[config.mk]
export PLATFORM = asap7
export DESIGN_NAME = rom_copy_engine
export DESIGN_NICKNAME = d
export VERILOG_FILES = /design/src/rtl/rom_copy_pkg.sv /design/src/rtl/rom_copy_seg_seq.sv /design/src/rtl/rom_copy_engine.sv
export SDC_FILE = /design/constraint.sdc
export NUM_CORES = 1
export LEC_CHECK = 0
export BUFFER_PORTS_ARGS = -buffer_cell BUFx3_ASAP7_75t_R
export CORE_MARGIN = 1.5
export CORE_UTILIZATION = 46
export CORNER = BC
export DETAILED_ROUTE_END_ITERATION = 10
export GPL_TIMING_DRIVEN = 0
export HOLD_SLACK_MARGIN = 6.0
export PLACE_DENSITY_LB_ADDON = 0.05
export SYNTH_ARGS = -nofsm -noshare
export SYNTH_HDL_FRONTEND = slang
export SYNTH_SLANG_ARGS = --single-unit
[constraint.sdc]
# times in ps, capacitances in fF
create_clock -name CLK -period 195 [get_ports CLK]
set_input_delay 29.25 -clock CLK [delete_from_list [all_inputs] [get_ports CLK]]
set_output_delay 29.25 -clock CLK [all_outputs]
set_load 5 [all_outputs]
[src/rtl/rom_copy_pkg.sv]
// Shared types and defaults for the ROM-to-RAM copy engine.
// Default segments preload the SHA-256 constant tables.
package rom_copy_pkg;

   typedef enum logic [1:0] {
      IDLE,
      RUN,
      DRAIN,
      FIN
   } state_t;

   localparam int SHA_NUM_SEG = 2;
   localparam logic [25:0] SHA_SEG_SRC = {13'd8, 13'd0};
   localparam logic [15:0] SHA_SEG_DST = {8'd64, 8'd0};
   localparam logic [17:0] SHA_SEG_LEN = {9'd64, 9'd8};

   // Field i of width w from a packed table, field 0 in the LSBs.
   function automatic logic [31:0] field(
      input logic [1023:0] vec,
      input int w,
      input int i
   );
      logic [1023:0] s;
      s = vec >> (w * i);
      return s[31:0] & ((32'd1 << w) - 32'd1);
   endfunction

endpackage

[src/rtl/rom_copy_seg_seq.sv]
// Segment sequencer: walks src/dst/remaining over the segment table,
// skipping zero-length segments without spending a cycle on them.
module rom_copy_seg_seq
   import rom_copy_pkg::*;
#(
   parameter int RAM_AW = 8,
   parameter int ROM_AW = 13,
   parameter int NUM_SEG = SHA_NUM_SEG,
   parameter logic [NUM_SEG*ROM_AW-1:0] SEG_SRC = SHA_SEG_SRC,
   parameter logic [NUM_SEG*RAM_AW-1:0] SEG_DST = SHA_SEG_DST,
   parameter logic [NUM_SEG*(RAM_AW+1)-1:0] SEG_LEN = SHA_SEG_LEN
) (
   input  logic              clk,
   input  logic              rst,
   input  logic              load,
   input  logic              step,
   output logic              have,
   output logic              last,
   output logic [ROM_AW-1:0] src,
   output logic [RAM_AW-1:0] dst
);

   localparam int IW = (NUM_SEG > 1) ? $clog2(NUM_SEG) : 1;
   localparam int LW = RAM_AW + 1;

   logic [ROM_AW-1:0] src_tab [NUM_SEG];
   logic [RAM_AW-1:0] dst_tab [NUM_SEG];
   logic [LW-1:0]     len_tab [NUM_SEG];

   for (genvar g = 0; g < NUM_SEG; g++) begin : g_tab
      assign src_tab[g] = ROM_AW'(field(1024'(SEG_SRC), ROM_AW, g));
      assign dst_tab[g] = RAM_AW'(field(1024'(SEG_DST), RAM_AW, g));
      assign len_tab[g] = LW'(field(1024'(SEG_LEN), LW, g));
   end

   logic [IW-1:0]     idx_q, cur_idx;
   logic [ROM_AW-1:0] src_q, cur_src;
   logic [RAM_AW-1:0] dst_q, cur_dst;
   logic [LW-1:0]     rem_q, cur_rem;
   logic              more;

   // rem_q == 0 means segment idx_q is exhausted; look ahead for the next one.
   always_comb begin
      cur_idx = idx_q;
      cur_src = src_q;
      cur_dst = dst_q;
      cur_rem = rem_q;
      have    = 1'b0;
      more    = 1'b0;
      if (rem_q != '0) begin
         have = 1'b1;
      end else begin
         for (int k = NUM_SEG - 1; k >= 0; k--) begin
            if (k > int'(idx_q) && len_tab[k] != '0) begin
               cur_idx = IW'(k);
               cur_src = src_tab[k];
               cur_dst = dst_tab[k];
               cur_rem = len_tab[k];
               have    = 1'b1;
            end
         end
      end
      for (int k = 0; k < NUM_SEG; k++) begin
         if (k > int'(cur_idx) && len_tab[k] != '0) more = 1'b1;
      end
      last = have && (cur_rem == LW'(1)) && !more;
   end

   assign src = cur_src;
   assign dst = cur_dst;

   always_ff @(posedge clk or posedge rst) begin
      if (rst) begin
         idx_q <= '0;
         src_q <= '0;
         dst_q <= '0;
         rem_q <= '0;
      end else if (load) begin
         idx_q <= '0;
         src_q <= src_tab[0];
         dst_q <= dst_tab[0];
         rem_q <= len_tab[0];
      end else if (step) begin
         if (cur_rem == LW'(1)) begin
            if (int'(cur_idx) < NUM_SEG - 1) begin
               idx_q <= cur_idx + 1'b1;
               src_q <= src_tab[cur_idx + 1'b1];
               dst_q <= dst_tab[cur_idx + 1'b1];
               rem_q <= len_tab[cur_idx + 1'b1];
            end else begin
               idx_q <= cur_idx;
               rem_q <= '0;
            end
         end else begin
            idx_q <= cur_idx;
            src_q <= cur_src + 1'b1;
            dst_q <= cur_dst + 1'b1;
            rem_q <= cur_rem - 1'b1;
         end
      end
   end

endmodule

[src/rtl/rom_copy_engine.sv]
// ROM-to-RAM segment copy engine with a host RAM port that is
// served whenever no copy is in flight.
module rom_copy_engine
   import rom_copy_pkg::*;
#(
   parameter int DATA_W = 32,
   parameter int RAM_AW = 8,
   parameter int ROM_AW = 13,
   parameter int NUM_SEG = SHA_NUM_SEG,
   parameter logic [NUM_SEG*ROM_AW-1:0] SEG_SRC = SHA_SEG_SRC,
   parameter logic [NUM_SEG*RAM_AW-1:0] SEG_DST = SHA_SEG_DST,
   parameter logic [NUM_SEG*(RAM_AW+1)-1:0] SEG_LEN = SHA_SEG_LEN
) (
   input  logic              CLK,
   input  logic              RST,
   input  logic              START,
   output logic              BUSY,
   output logic              DONE,
   input  logic              HOST_RE,
   input  logic              HOST_WR,
   input  logic [RAM_AW-1:0] HOST_ADDR,
   input  logic [DATA_W-1:0] HOST_WDATA,
   output logic [DATA_W-1:0] HOST_RDATA,
   output logic              HOST_RVALID,
   output logic              HOST_STALL,
   output logic              ROM_RE,
   output logic [ROM_AW-1:0] ROM_ADDR,
   input  logic [DATA_W-1:0] ROM_RDATA,
   output logic              RAM_EN,
   output logic              RAM_WE,
   output logic [RAM_AW-1:0] RAM_ADDR,
   output logic [DATA_W-1:0] RAM_WDATA,
   input  logic [DATA_W-1:0] RAM_RDATA
);

   state_t state_q, state_d;

   logic              prime_q;
   logic              valid_q;
   logic [RAM_AW-1:0] dst_pipe_q;
   logic              rvalid_q;
   logic [DATA_W-1:0] rdata_q;

   logic              accept, issue, have, last;
   logic              host_ok, host_rd;
   logic [ROM_AW-1:0] seq_src;
   logic [RAM_AW-1:0] seq_dst;

   rom_copy_seg_seq #(
      .RAM_AW  (RAM_AW),
      .ROM_AW  (ROM_AW),
      .NUM_SEG (NUM_SEG),
      .SEG_SRC (SEG_SRC),
      .SEG_DST (SEG_DST),
      .SEG_LEN (SEG_LEN)
   ) u_seq (
      .clk  (CLK),
      .rst  (RST),
      .load (accept),
      .step (issue),
      .have (have),
      .last (last),
      .src  (seq_src),
      .dst  (seq_dst)
   );

   // First RUN cycle lets the freshly loaded segment settle before reading.
   always_comb begin
      state_d = state_q;
      accept  = 1'b0;
      issue   = 1'b0;
      BUSY    = 1'b0;
      DONE    = 1'b0;
      unique case (state_q)
         IDLE: begin
            accept = START;
            if (START) state_d = RUN;
         end
         RUN: begin
            BUSY  = 1'b1;
            issue = !prime_q && have;
            if (!prime_q && (!have || last)) state_d = DRAIN;
         end
         DRAIN: begin
            BUSY    = 1'b1;
            state_d = FIN;
         end
         FIN: begin
            DONE   = 1'b1;
            accept = START;
            if (START) state_d = RUN;
         end
         default: state_d = IDLE;
      endcase
   end

   assign ROM_RE   = issue;
   assign ROM_ADDR = seq_src;

   assign host_ok    = !BUSY;
   assign host_rd    = host_ok && HOST_RE && !HOST_WR;
   assign HOST_STALL = BUSY && (HOST_RE || HOST_WR);

   assign RAM_EN    = valid_q || (host_ok && (HOST_RE || HOST_WR));
   assign RAM_WE    = valid_q || (host_ok && HOST_WR);
   assign RAM_ADDR  = valid_q ? dst_pipe_q : HOST_ADDR;
   assign RAM_WDATA = valid_q ? ROM_RDATA : HOST_WDATA;

   assign HOST_RVALID = rvalid_q;
   assign HOST_RDATA  = rvalid_q ? RAM_RDATA : rdata_q;

   always_ff @(posedge CLK or posedge RST) begin
      if (RST) begin
         state_q    <= IDLE;
         prime_q    <= 1'b0;
         valid_q    <= 1'b0;
         dst_pipe_q <= '0;
         rvalid_q   <= 1'b0;
         rdata_q    <= '0;
      end else begin
         state_q  <= state_d;
         prime_q  <= accept;
         valid_q  <= issue;
         rvalid_q <= host_rd;
         if (issue) dst_pipe_q <= seq_dst;
         if (rvalid_q) rdata_q <= RAM_RDATA;
      end
   end

endmodule

**Yosys cells after proc, flatten, opt, wreduce, memory -nomap -nowiden**

Index checks and enable logic that the tools add are counted.

- Register bits: 76
- Input bits: 109
- Output and inout bits: 92
- Word-level logic and storage cells: 97

- Add/sub/neg operators: 4
- Magnitude comparators: 4
- Eq/ne operators: 7
- Mux-type cells: 46
- Bitwise operators: 1
- Reduce and logical (&&, ||, !) cells: 25

Operators with widths:

| kind | count |
|---|---|
| $mux 13 | 8 |
| $mux 8 | 9 |
| $mux 9 | 8 |
| $mux 32 | 2 |
| $mux 7 | 2 |
| $add 13x1->13 const B | 1 |
| $mux 1 | 13 |
| $eq 9x1->1 const B | 1 |
| $logic_and 1x1->1 | 9 |
| $reduce_bool 9->1 | 1 |
| $sub 9x1->9 const B | 1 |
| $add 8x1->8 const B | 1 |
| $pmux 2 s3 | 1 |
| $logic_not 1->1 | 5 |
| $eq 2x2->1 const B | 2 |
| $logic_or 1x1->1 | 4 |
| $mux 2 | 2 |
| $mux 4 | 1 |
| $reduce_and 2->1 | 2 |
| $reduce_or 2->1 | 2 |
| $ne 3x3->1 const B | 1 |
| $eq 2x1->1 const B | 1 |
| $ge 2x2->1 const B | 1 |
| $gt 1x1->1 const A | 2 |
| other kinds (7) | 7 |

**Longest topological paths before layout**

Gate-level depths: netlist (run 1).

- Word-level depth: 12
- Depth in mapped cells: 7
- Gate-level depth less buffers: 6

**Cells and area by module**

A second synthesis (run 1) with hierarchy kept.

- Cells, all modules: 467
- Area total of the unflattened synthesis: 66.237 sq um

Modules (own cells, without submodules):

| module | times used | cells each | area each (sq um) | seq. area each (sq um) |
|---|---|---|---|---|
| rom_copy_engine | 1 | 256 | 36.596 | 17.059 |
| rom_copy_seg_seq | 1 | 211 | 29.641 | 11.751 |

**Least setup slack after synthesis (run 1)**

Ideal clock, no wire load.

- Kind: reg-to-output
- From: reg u_seq.rem_q[6]
- To: out ROM_ADDR[10]
- Arrival time: 186.0 ps
- Required time: 165.8 ps
- Setup slack: -20.2 ps
- Stages on the path, launching flop included: 6
- Path buffers: 2
- Cell sequence: DFFASRHQNx1 NAND3x1 OR5x1 BUFx2 BUFx2 AND2x2

- Longest elaborated chain between the ends: 2

RTL lines:

| what | line | RTL |
|---|---|---|
| start: declaration | rom_copy_seg_seq.sv:39 | `logic [LW-1:0] rem_q, cur_rem;` |
| start signal: assignment | rom_copy_seg_seq.sv:82 | `rem_q <= len_tab[0];` |
| start signal: assignment | rom_copy_seg_seq.sv:89 | `rem_q <= len_tab[cur_idx + 1'b1];` |
| start signal: assignment | rom_copy_seg_seq.sv:98 | `rem_q <= cur_rem - 1'b1;` |
| $reduce_bool 9->1 | rom_copy_seg_seq.sv:50 | `if (rem_q != '0) begin` |
| $mux 13 | rom_copy_seg_seq.sv:50 |  |
| end: declaration | rom_copy_engine.sv:27 | `output logic [ROM_AW-1:0] ROM_ADDR,` |

Every way passes these cells.

**Final worst setup path (run 1)**

- From: reg u_seq.rem_q[6]
- To: out ROM_ADDR[2]

Same word-level chain as after synthesis.

==> results of run 1 <==
timing repair:
action                                  in CTS  in global routing
setup buffers                               58                 32
hold buffers                                65                  1
endpoints found under the hold margin       45                  1
gates cloned                                14                  1
endpoints found under the setup margin     119                118
pin swaps                                   92                 44
gates resized for setup                    198                 34
final cells by class:
type | instances | area [µm²]
clock buffers | 13 | 1.57
fillers | 569 | 22.9
tie cells | 76 | 3.32
flip-flops and latches | 76 | 28.8
inverters | 39 | 1.90
plain buffers | 22 | 3.51
well taps | 86 | 2.51
multi-input cells | 312 | 36.2
repair buffers | 369 | 35.8
clock inverters | 3 | 0.219
power by group through the flow:
stage                     logic, µW  registers (µW)  clock network [µW]
after floorplan                1670            1110                   0
after global placement         2300            1130                   0
after detailed placement       2320            1140                   0
after CTS                      2930            1080                 416
after global routing           3230            1100                 435
final                          3140            1090                 413
worst register-to-register path: cells and delay by family, from the launching register on:
family	cells	stage delay, ps
DFF	1	47
and+or+nand+nor	2	56
buffers and inverters	5	72
AOI/OAI and AO/OA	3	45
metrics by stage:
step	setup TNS (ps)	cell area, µm²	hold slack [ps]	instances	setup WS, ps
finish	-2904	114	15.7	996	-48.0
global placement	-1646	88.0	36.4	813	-34.6
floorplan	-33.6	68.0	25.0	527	-3.24
detailed placement	-593	88.6	36.6	815	-32.6
global route	-3741	114	13.2	996	-53.9
CTS	-2310	110	8.45	967	-46.4
sequential cells by signal, indices dropped and copies added (netlist names):
name	cells
dst_pipe_q	8
prime_q	1
u_seq.dst_q	8
u_seq.rem_q	9
valid_q	1
state_q	2
HOST_RVALID	1
u_seq.src_q	13
rdata_q	32
u_seq.idx_q	1
cell families after synthesis:
family | after synthesis | share of synthesized area (%)
and+or+nand+nor | 170 | 25.2
AOI/OAI and AO/OA | 133 | 21.5
DFF | 76 | 45.1
other | 1 | 0.0684
buffers and inverters | 63 | 5.86
xor gates and xnor gates | 9 | 2.28
worst max-delay path by stage:
stage / end / slack [ps]
final: ROM_ADDR[2] / -48
after global routing: ROM_ADDR[2] / -54
after CTS: ROM_ADDR[5] / -46
after detailed placement: ROM_ADDR[11] / -33
after global placement: ROM_ADDR[10] / -35
after floorplan: ROM_ADDR[10] / -3
cells in the final DEF, fill, tap and decap left out, types with 6 or more instances in the layout:
master	instances
TIEHIx1	76
AND3x1	15
BUFx6f	52
BUFx2	69
BUFx3	250
BUFx12f	14
AND2x4	41
OR3x1	6
INVx1	32
BUFx4	10
OR4x1	6
NAND2x2	29
AND2x2	19
AO21x1	65
OAI21x1	33
XNOR2x2	7
AND4x1	7
AO32x1	12
DFFASRHQNx1	76
NAND2x1	15
metal layers:
layer | GRT usage, % | wire length [µm] | vias to the layer above
M7 | 0 | 0 | -
M6 | 0 | 0 | 0
M5 | 3.89 | 86 | 0
M4 | 3.77 | 293 | 88
M3 | 22.7 | 1060 | 583
M2 | 25.6 | 750 | 3552
M1 | - | - | 2377
cells in the mapped netlist, types with 2 or more instances:
cell type	number	area share [%]
AND2x2	60	8.2
AND3x1	15	2.1
AND4x1	9	1.4
AND5x1	4	0.73
AO21x1	66	9.0
AO21x2	3	0.48
AO32x1	12	2.2
AOI21x1	4	0.73
BUFx2	19	2.2
BUFx3	2	0.27
BUFx6f	2	0.46
DFFASRHQNx1	76	45
INVx1	38	2.6
NAND2x1	43	5.9
NAND3x1	3	0.75
NOR2x1	6	0.82
NOR3x1	2	0.50
OA211x2	4	0.73
OA21x2	5	0.80
OAI21x1	33	6.0
OAI22x1	3	0.68
OR2x2	4	0.55
OR3x1	6	0.82
OR4x1	6	0.96
OR4x2	4	0.73
OR5x1	3	0.55
XNOR2x2	7	1.8
==> run metrics, run 1 <==
status finished with violations; violated checks setup timing; # DRC 0; Worst-Skew Late Latency 48 ps; Final Util 83.3%; core footprint 137 µm²; global route overflow 0; RR Endpoint u_seq.src_q[6]; Unique masters post-synth 40; antenna viol nets, final 0; area growth from synthesis to layout 78.1%; clock share of power 8.9%; synthesized area per cell 0.141 µm²; Leak 0.0791 µW; YS warnings 1; RSZ-0062 raised after global routing true; CTS clock-pin slew for the worst setup and hold paths 19 ps; CTS tree built; vias in the first global route 5904; CP bufs+invs 3; Final HPWL DP 1.35 mm; net load switching power 1900 µW; Post-synth top flop DFFASRHQNx1; clock tree buffer depth 2; fraction of layout cells with a size suffix above 1 59.9%; first-pass GRT wire length 3.14 mm; DIE WIDTH 14.8 µm; Rows 43; GRT Total Usage 11.4%; Iter 0 DRT Violations 164; CP max FO 5; internal power 2730 µW; #FFs+latches synth 76; R2R setup slack -38 ps; worst slew pin tran 48.4 ps; hold_sp RAM_RDATA[28]; Async S/R FF share, synth 100%; Comb pwr share 67.7%; Cells after Synth 452; DR pass1 iterations 4; Seq pwr share 23.4%; vias post-DR 6600; CTS buffer count 9; max-cap viol count 0; sw frac 41.1%; Slowest cell on crit path DFFASRHQNx1; largest net degree at the start of global routing 41; r2r startpoint u_seq.rem_q[5]; hold depth 5; Final Hold Fails 0; Pwr Total 4630 µW; num ports 201; WS Path Type flop to output port; chip height 14.8 µm; Initial Utilization 46.8%; largest stage delay on the critical path 50 ps; Die Area 219 µm²; H-tree levels 3; reg2reg path depth 10; crit path launch type flop; cell family with most CP delay simple AND/OR/NAND/NOR gates; period utilisation layout 125%; vias per cell 6.63; clock root cell BUFx4; drt wl/cell 2.20 µm; CP Depth 6; WHS Endpoint rdata_q[28]; Worst Setup End Kind output port; Cell Chain, Critical Path NAND3x1, OR5x2, BUFx6f, BUFx12f, AND2x4, BUFx6f; cell mode on critical path BUFx6f; cell area power density 40700 nW/µm²; diode count 0; register area share after synthesis 45.1%; Max Slew Vio Count 0; TritonCTS Sinks 76; FMAX 4110 MHz; nets@finish 1014; PnR worst setup slack -48.0 ps; Worst Path Arrival 214 ps; post-layout min period 243 ps; max_slew headroom 84.9%; Mapped Area 63.9 µm²; RePlAce Congestion 0.584; final setup fails 121; wire length after detailed routing 2.19 mm; Worst EP required 166 ps; Worst Clk Skew 3.00 ps; worst vdd ir 12.3 mV; IO buf count 200; Hold Path Class input port to flop; beginning of the critical path u_seq.rem_q[6]
Note: power is estimated with default switching activity, not from simulation.
==> run 2: changes to the inputs <==
- SKIP_CTS_REPAIR_TIMING: not set -> 1
- clock period: 195 -> 210 ps (I/O delays scaled with it)
==> run 2 against run 1 <==
Against the previous run: the flow still finishes with violations (setup timing); flip-flop and latch count unchanged; first-iteration DRC count shrank 40%; combinational power decreased by 16%; sequential power shrank 6%; cell count down 3.2%; worst setup slack lost 6.3 ps; design area shrank 3.8%; power is 11% lower; via count is 5.8% lower; critical path depth unchanged; critical path type unchanged; critical endpoint is now ROM_ADDR[10].
==> run metrics, run 2 (synthesis results as in run 1) <==
status finished with violations; violated checks setup timing; diode count 0; Final HPWL DP 1.36 mm; WS Path Type flop to output port; chip height 14.8 µm; wl on M2 685 µm; Largest regs rdata_q: 32 flops, u_seq.src_q: 13 flops, u_seq.rem_q: 9 flops; PnR worst setup slack -54.3 ps; Max Slew Vio Count 0; largest net degree at the start of global routing 41; area growth from synthesis to layout 71.2%; GR Util M4 4.36%; clock root cell BUFx4; Initial Utilization 46.8%; sw frac 41.3%; nets@finish 982; Seq pwr share 25.1%; core footprint 137 µm²; clock share of power 10.2%; vias post-DR 6218; max_slew headroom 60.3%; Sequential Area 28.8 µm²; DP Worst Slack -28.9 ps; reg2reg path depth 9; wire length after detailed routing 2.00 mm; worst vdd ir 10.7 mV; area of the multi-input gates 35.7 µm²; M4 WL post-DR 271 µm; Most Crowded Layer GR M2; RR Endpoint u_seq.src_q[9]; net load switching power 1700 µW; period utilisation layout 126%; num ports 201; Worst Clk Skew 2.66 ps; Die Area 219 µm²; final setup fails 97; Worst Path Arrival 233 ps; IO buf count 200; r2r startpoint u_seq.rem_q[2]; post-layout min period 264 ps; DR pass1 iterations 4; CP max FO 7; CTS tree built; Leak 0.0744 µW; Worst-Skew Late Latency 48 ps; commonest non-fill, non-tap cell in the layout BUFx3; worst slew pin tran 127 ps; Iter 0 DRT Violations 98; global route overflow 0; R2R setup slack -21 ps; Filler cells 614; max-cap viol count 0; CTS clock-pin slew for the worst setup and hold paths 18 ps; DIE WIDTH 14.8 µm; H-tree levels 3; internal power 2410 µW; Worst EP required 179 ps; FMAX 3780 MHz; first-pass GRT wire length 2.56 mm; Comb pwr share 64.7%; Biggest register rdata_q; Hold WS 5.20 ps; TritonCTS Sinks 76; cell area power density 37500 nW/µm²; Rows 43; max reg flops 32; RSZ-0062 raised after global routing true; GRT Total Usage 9.20%; CTS buffer count 9; DR WL M3 966 µm; drt wl/cell 2.07 µm; RePlAce Congestion 0.597; fraction of layout cells with a size suffix above 1 57.7%; Hold Path Class input port to asynchronous set/reset pin; Worst Setup End Kind output port; crit path launch type flop; GRT M3 Usage 17.3%; GR Util M2 20.3%; Final Hold Fails 0; most frequent cells in the layout BUFx3 (236), DFFASRHQNx1 (76), TIEHIx1 (76), AO21x1 (66), BUFx2 (63); clock tree buffer depth 2; antenna viol nets, final 0; vias per cell 6.45; vias in the first global route 5046; # DRC 0
==> run 2: changes by cell type in the layout (fill, tap and decap cells not counted), moves of 2 or more <==
cell,delta
AND2x2,-3
BUFx12f,-5
BUFx12,+2
NAND2x2,-2
AND5x2,-3
BUFx6f,-5
INVx2,+2
BUFx3,-14
AND2x4,+3
INVx3,-3
AND5x1,+3
BUFx2,-6
NAND2x1,+2
==> run 2: worst max path at each step <==
stage	start	end	slack (ps)	depth (start not counted)
after detailed placement	u_seq.rem_q[1]	ROM_ADDR[11]	-29	6
after floorplan	u_seq.rem_q[1]	ROM_ADDR[10]	0.3	5
final	u_seq.rem_q[4]	ROM_ADDR[10]	-54	6
after global placement	u_seq.rem_q[1]	ROM_ADDR[11]	-29	6
after CTS	u_seq.rem_q[1]	ROM_ADDR[11]	-82	6
after global routing	u_seq.rem_q[4]	ROM_ADDR[0]	-61	6
==> run 2: layout make-up <==
cell class	count	area share, %
Clock inverter	2	0.133
Inverter	39	1.71
Tap cell	86	2.29
Multi-Input combinational cell	312	32.7
Clock buffer	14	1.71
Sequential cell	76	26.3
Timing Repair Buffer	335	28.8
Buffer	24	3.34
Tie cell	76	3.04
==> run 2: critical path: stages (launching register included) <==
cell	delay [ps]
DFFASRHQNx1	57
NAND2x1	15
OR5x2	46
BUFx6f	19
BUFx12f	16
AND2x4	13
BUFx6f	13
==> run 2: metal layers <==
layer / share of wire, % / vias to the layer above
M5: 3.8 / 0
M2: 34 / 3332
M3: 48 / 486
M7: 0 / -
M1: - / 2313
M6: 0 / 0
M4: 14 / 87
==> run 2: stage by stage <==
step | instance area (µm²) | total power [µW] | util [%] | instances | TNS [ps]
after floorplan | 67.2 | 2560 | - | 527 | 0
final | 109 | 4100 | 80.1 | 964 | -1401
after global routing | 109 | 4220 | 80.1 | 964 | -2018
after detailed placement | 87.6 | 3180 | 64.1 | 814 | -335
after global placement | 87.2 | 3160 | 63.8 | 813 | -482
after CTS | 89.6 | 3600 | 65.5 | 830 | -2346
==> run 2: power by group through the flow <==
stage	Combinational (µW)	Sequential, µW	Clock [µW]
3_3_place_gp	2110	1050	0
4_1_cts	2140	1040	422
6_report	2650	1030	420
3_5_place_dp	2130	1050	0
2_1_floorplan	1530	1030	0
5_1_grt	2730	1040	440
==> run 3: changes to the inputs <==
- SETUP_SLACK_MARGIN: not set -> 20.0
- SYNTH_HIERARCHICAL: not set -> 1
- SYNTH_MINIMUM_KEEP_SIZE: not set -> 0
==> run 3 against run 2 <==
Against the previous run: the flow still finishes with violations (setup timing); sequential power down 61%; sequential share of layout area decreased by 0.60 points; critical path depth is 7 higher; non-clock buffer count is 6 higher; combinational power shrank 93%; first-iteration DRC count up 19%; clock power is 6.7% lower; fmax down 6.4%; synthesized cell count rose by 3.3%; largest cell class is now non-clock buffers.
==> run metrics, run 3 <==
status finished with violations; violated checks setup timing; drt wl/cell 2.13 µm; synthesized area per cell 0.142 µm²; final setup fails 117; Iter 0 DRT Violations 117; nets@finish 995; Hold Path Class input port to flop; FMAX 3540 MHz; num ports 201; post-layout min period 282 ps; clock tree buffer depth 2; Initial Utilization 47.8%; most frequent cells in the layout BUFx3 (248), DFFASRHQNx1 (76), TIEHIx1 (76), AO21x1 (56), BUFx2 (54); # DRC 0; DIE WIDTH 15.0 µm; Rows 43; Most Crowded Layer GR M2; core footprint 139 µm²; max_slew headroom 37.3%; PnR worst setup slack -72.3 ps; Final Hold Fails 0; YS warnings 33; GRT Total Usage 9.20%; max reg flops 32; wire length after detailed routing 2.09 mm; global route overflow 0; crit path launch type flop; area of the multi-input gates 36.7 µm²; vias per cell 6.48; cell area power density 8670 nW/µm²; Sequential Area 28.8 µm²; Die Area 225 µm²; max-cap viol count 0; Async S/R FF share, synth 100%; Comb pwr share 18.0%; DR pass1 iterations 4; clock share of power 40.4%; TritonCTS Sinks 76; dominant cells by area after synthesis DFFASRHQNx1 (43%), OAI21x1 (8.5%), AO21x1 (7.4%); Leak 0.0917 µW; Largest regs rdata_q: 32 flops, u_seq/src_q: 13 flops, u_seq/rem_q: 9 flops; Yosys top cell area share 43.5%; GR Util M2 20.0%; Worst EP required 247 ps; internal power 671 µW; antenna viol nets, final 0; H-tree levels 3; sw frac 30.8%; Final Util 80.8%; clock root cell BUFx4; IO buf count 200; #FFs+latches synth 76; RePlAce Congestion 0.583; Seq pwr share 41.5%; GR Util M4 2.63%; CTS tree built; fraction of layout cells with a size suffix above 1 58.6%; Final HPWL DP 1.41 mm; Post-synth top cells DFFASRHQNx1 (76), AO21x1 (56), AND2x2 (51), OAI21x1 (48), NAND2x1 (42); worst vdd ir 4.05 mV; Biggest register rdata_q; commonest non-fill, non-tap cell in the layout BUFx3; Unique masters post-synth 35; register area share after synthesis 43.5%; count leader, synth DFFASRHQNx1; chip height 15.0 µm; GRT M3 Usage 17.6%; CTS clock-pin slew for the worst setup and hold paths 21 ps; period utilisation layout 134%; WS Path Type flop to flop; Cells after Synth 467; DP Worst Slack -96.3 ps; Worst-Skew Late Latency 49 ps; area growth from synthesis to layout 69.1%; Post-synth top flop DFFASRHQNx1; CP max FO 5; first-pass GRT wire length 2.68 mm; Worst Clk Skew 4.10 ps; Worst Path Arrival 320 ps; Worst Setup End Kind flop; vias in the first global route 5170; Mapped Area 66.2 µm²; diode count 0; Synth area leader DFFASRHQNx1; worst slew pin tran 201 ps; Filler cells 596; vias post-DR 6331; Max Slew Vio Count 0; net load switching power 299 µW; largest net degree at the start of global routing 46; RSZ-0062 raised after global routing true; CTS buffer count 9
-- run 3: worst paths after layout --
| check | to | startpoint | depth (start not counted) | slack [ps] |
|---|---|---|---|---|
| worst max register to register | u_seq/rem_q[5] | u_seq/rem_q[3] | 13 | -72 |
| worst max-delay path | u_seq/rem_q[5] | u_seq/rem_q[3] | 13 | -72 |
| worst min register to register | rdata_q[11] | rdata_q[11] | 1 | 37 |
| min in group asynchronous | rdata_q[8] | RST | 4 | 14 |
| worst min-delay path | HOST_RVALID | HOST_WR | 4 | 8 |
| max in group asynchronous | rdata_q[29] | RST | 6 | 129 |
-- run 3: stage by stage --
step / total power, µW / hold slack (ps) / TNS (ps) / area (µm²) / instances
2_1_floorplan: 470 / 30.3 / -1953 / 70.8 / 541
5_1_grt: 998 / 6.47 / -3936 / 112 / 977
4_1_cts: 939 / -9.99 / -3681 / 92.7 / 843
3_3_place_gp: 557 / 36.4 / -2347 / 90.8 / 827
3_5_place_dp: 557 / 36.7 / -2411 / 90.8 / 827
6_report: 970 / 8.43 / -3113 / 112 / 977
-- run 3: per-layer routing --
metal	vias to the layer above	wire length, µm
M7	-	0
M6	0	0
M5	0	152
M4	140	206
M3	498	1040
M2	3351	688
M1	2342	-
-- run 3: cells by family after synthesis --
family / Yosys count / share of synthesized area, %
compound gates: 144 / 22.8
other cells: 2 / 0.132
flops: 76 / 43.5
buf+inv: 65 / 7.15
xor+xnor: 9 / 2.20
simple gates: 171 / 24.2
-- run 3: layout make-up --
| type | instances | area share [%] |
|---|---|---|
| Clock inverter | 5 | 0.443 |
| Inverter | 34 | 1.56 |
| Multi-Input combinational cell | 324 | 32.8 |
| Tap cell | 86 | 2.24 |
| Buffer | 31 | 4.90 |
| Tie cell | 76 | 2.97 |
| Sequential cell | 76 | 25.7 |
| Clock buffer | 11 | 1.18 |
| Timing Repair Buffer | 334 | 28.2 |
-- run 3: power by group through the flow --
| stage | sequential [µW] | combinational [µW] | clock (µW) |
|---|---|---|---|
| 2_1_floorplan | 417 | 53.4 | 0 |
| 5_1_grt | 403 | 181 | 414 |
| 3_5_place_dp | 417 | 140 | 0 |
| 6_report | 403 | 175 | 392 |
| 4_1_cts | 405 | 140 | 394 |
| 3_3_place_gp | 417 | 139 | 0 |
-- run 3: worst max-delay path: stages, from the launching register on --
cell and delay, ps:
DFFASRHQNx1 53, AND4x1 19, BUFx6f 14, AND3x4 18, NAND2x2 12, INVx2 7
OR4x1 29, BUFx6f 15, INVx6 6, BUFx12f 13, AND3x4 24, AND3x4 22
XNOR2x2 20, AND2x2 14
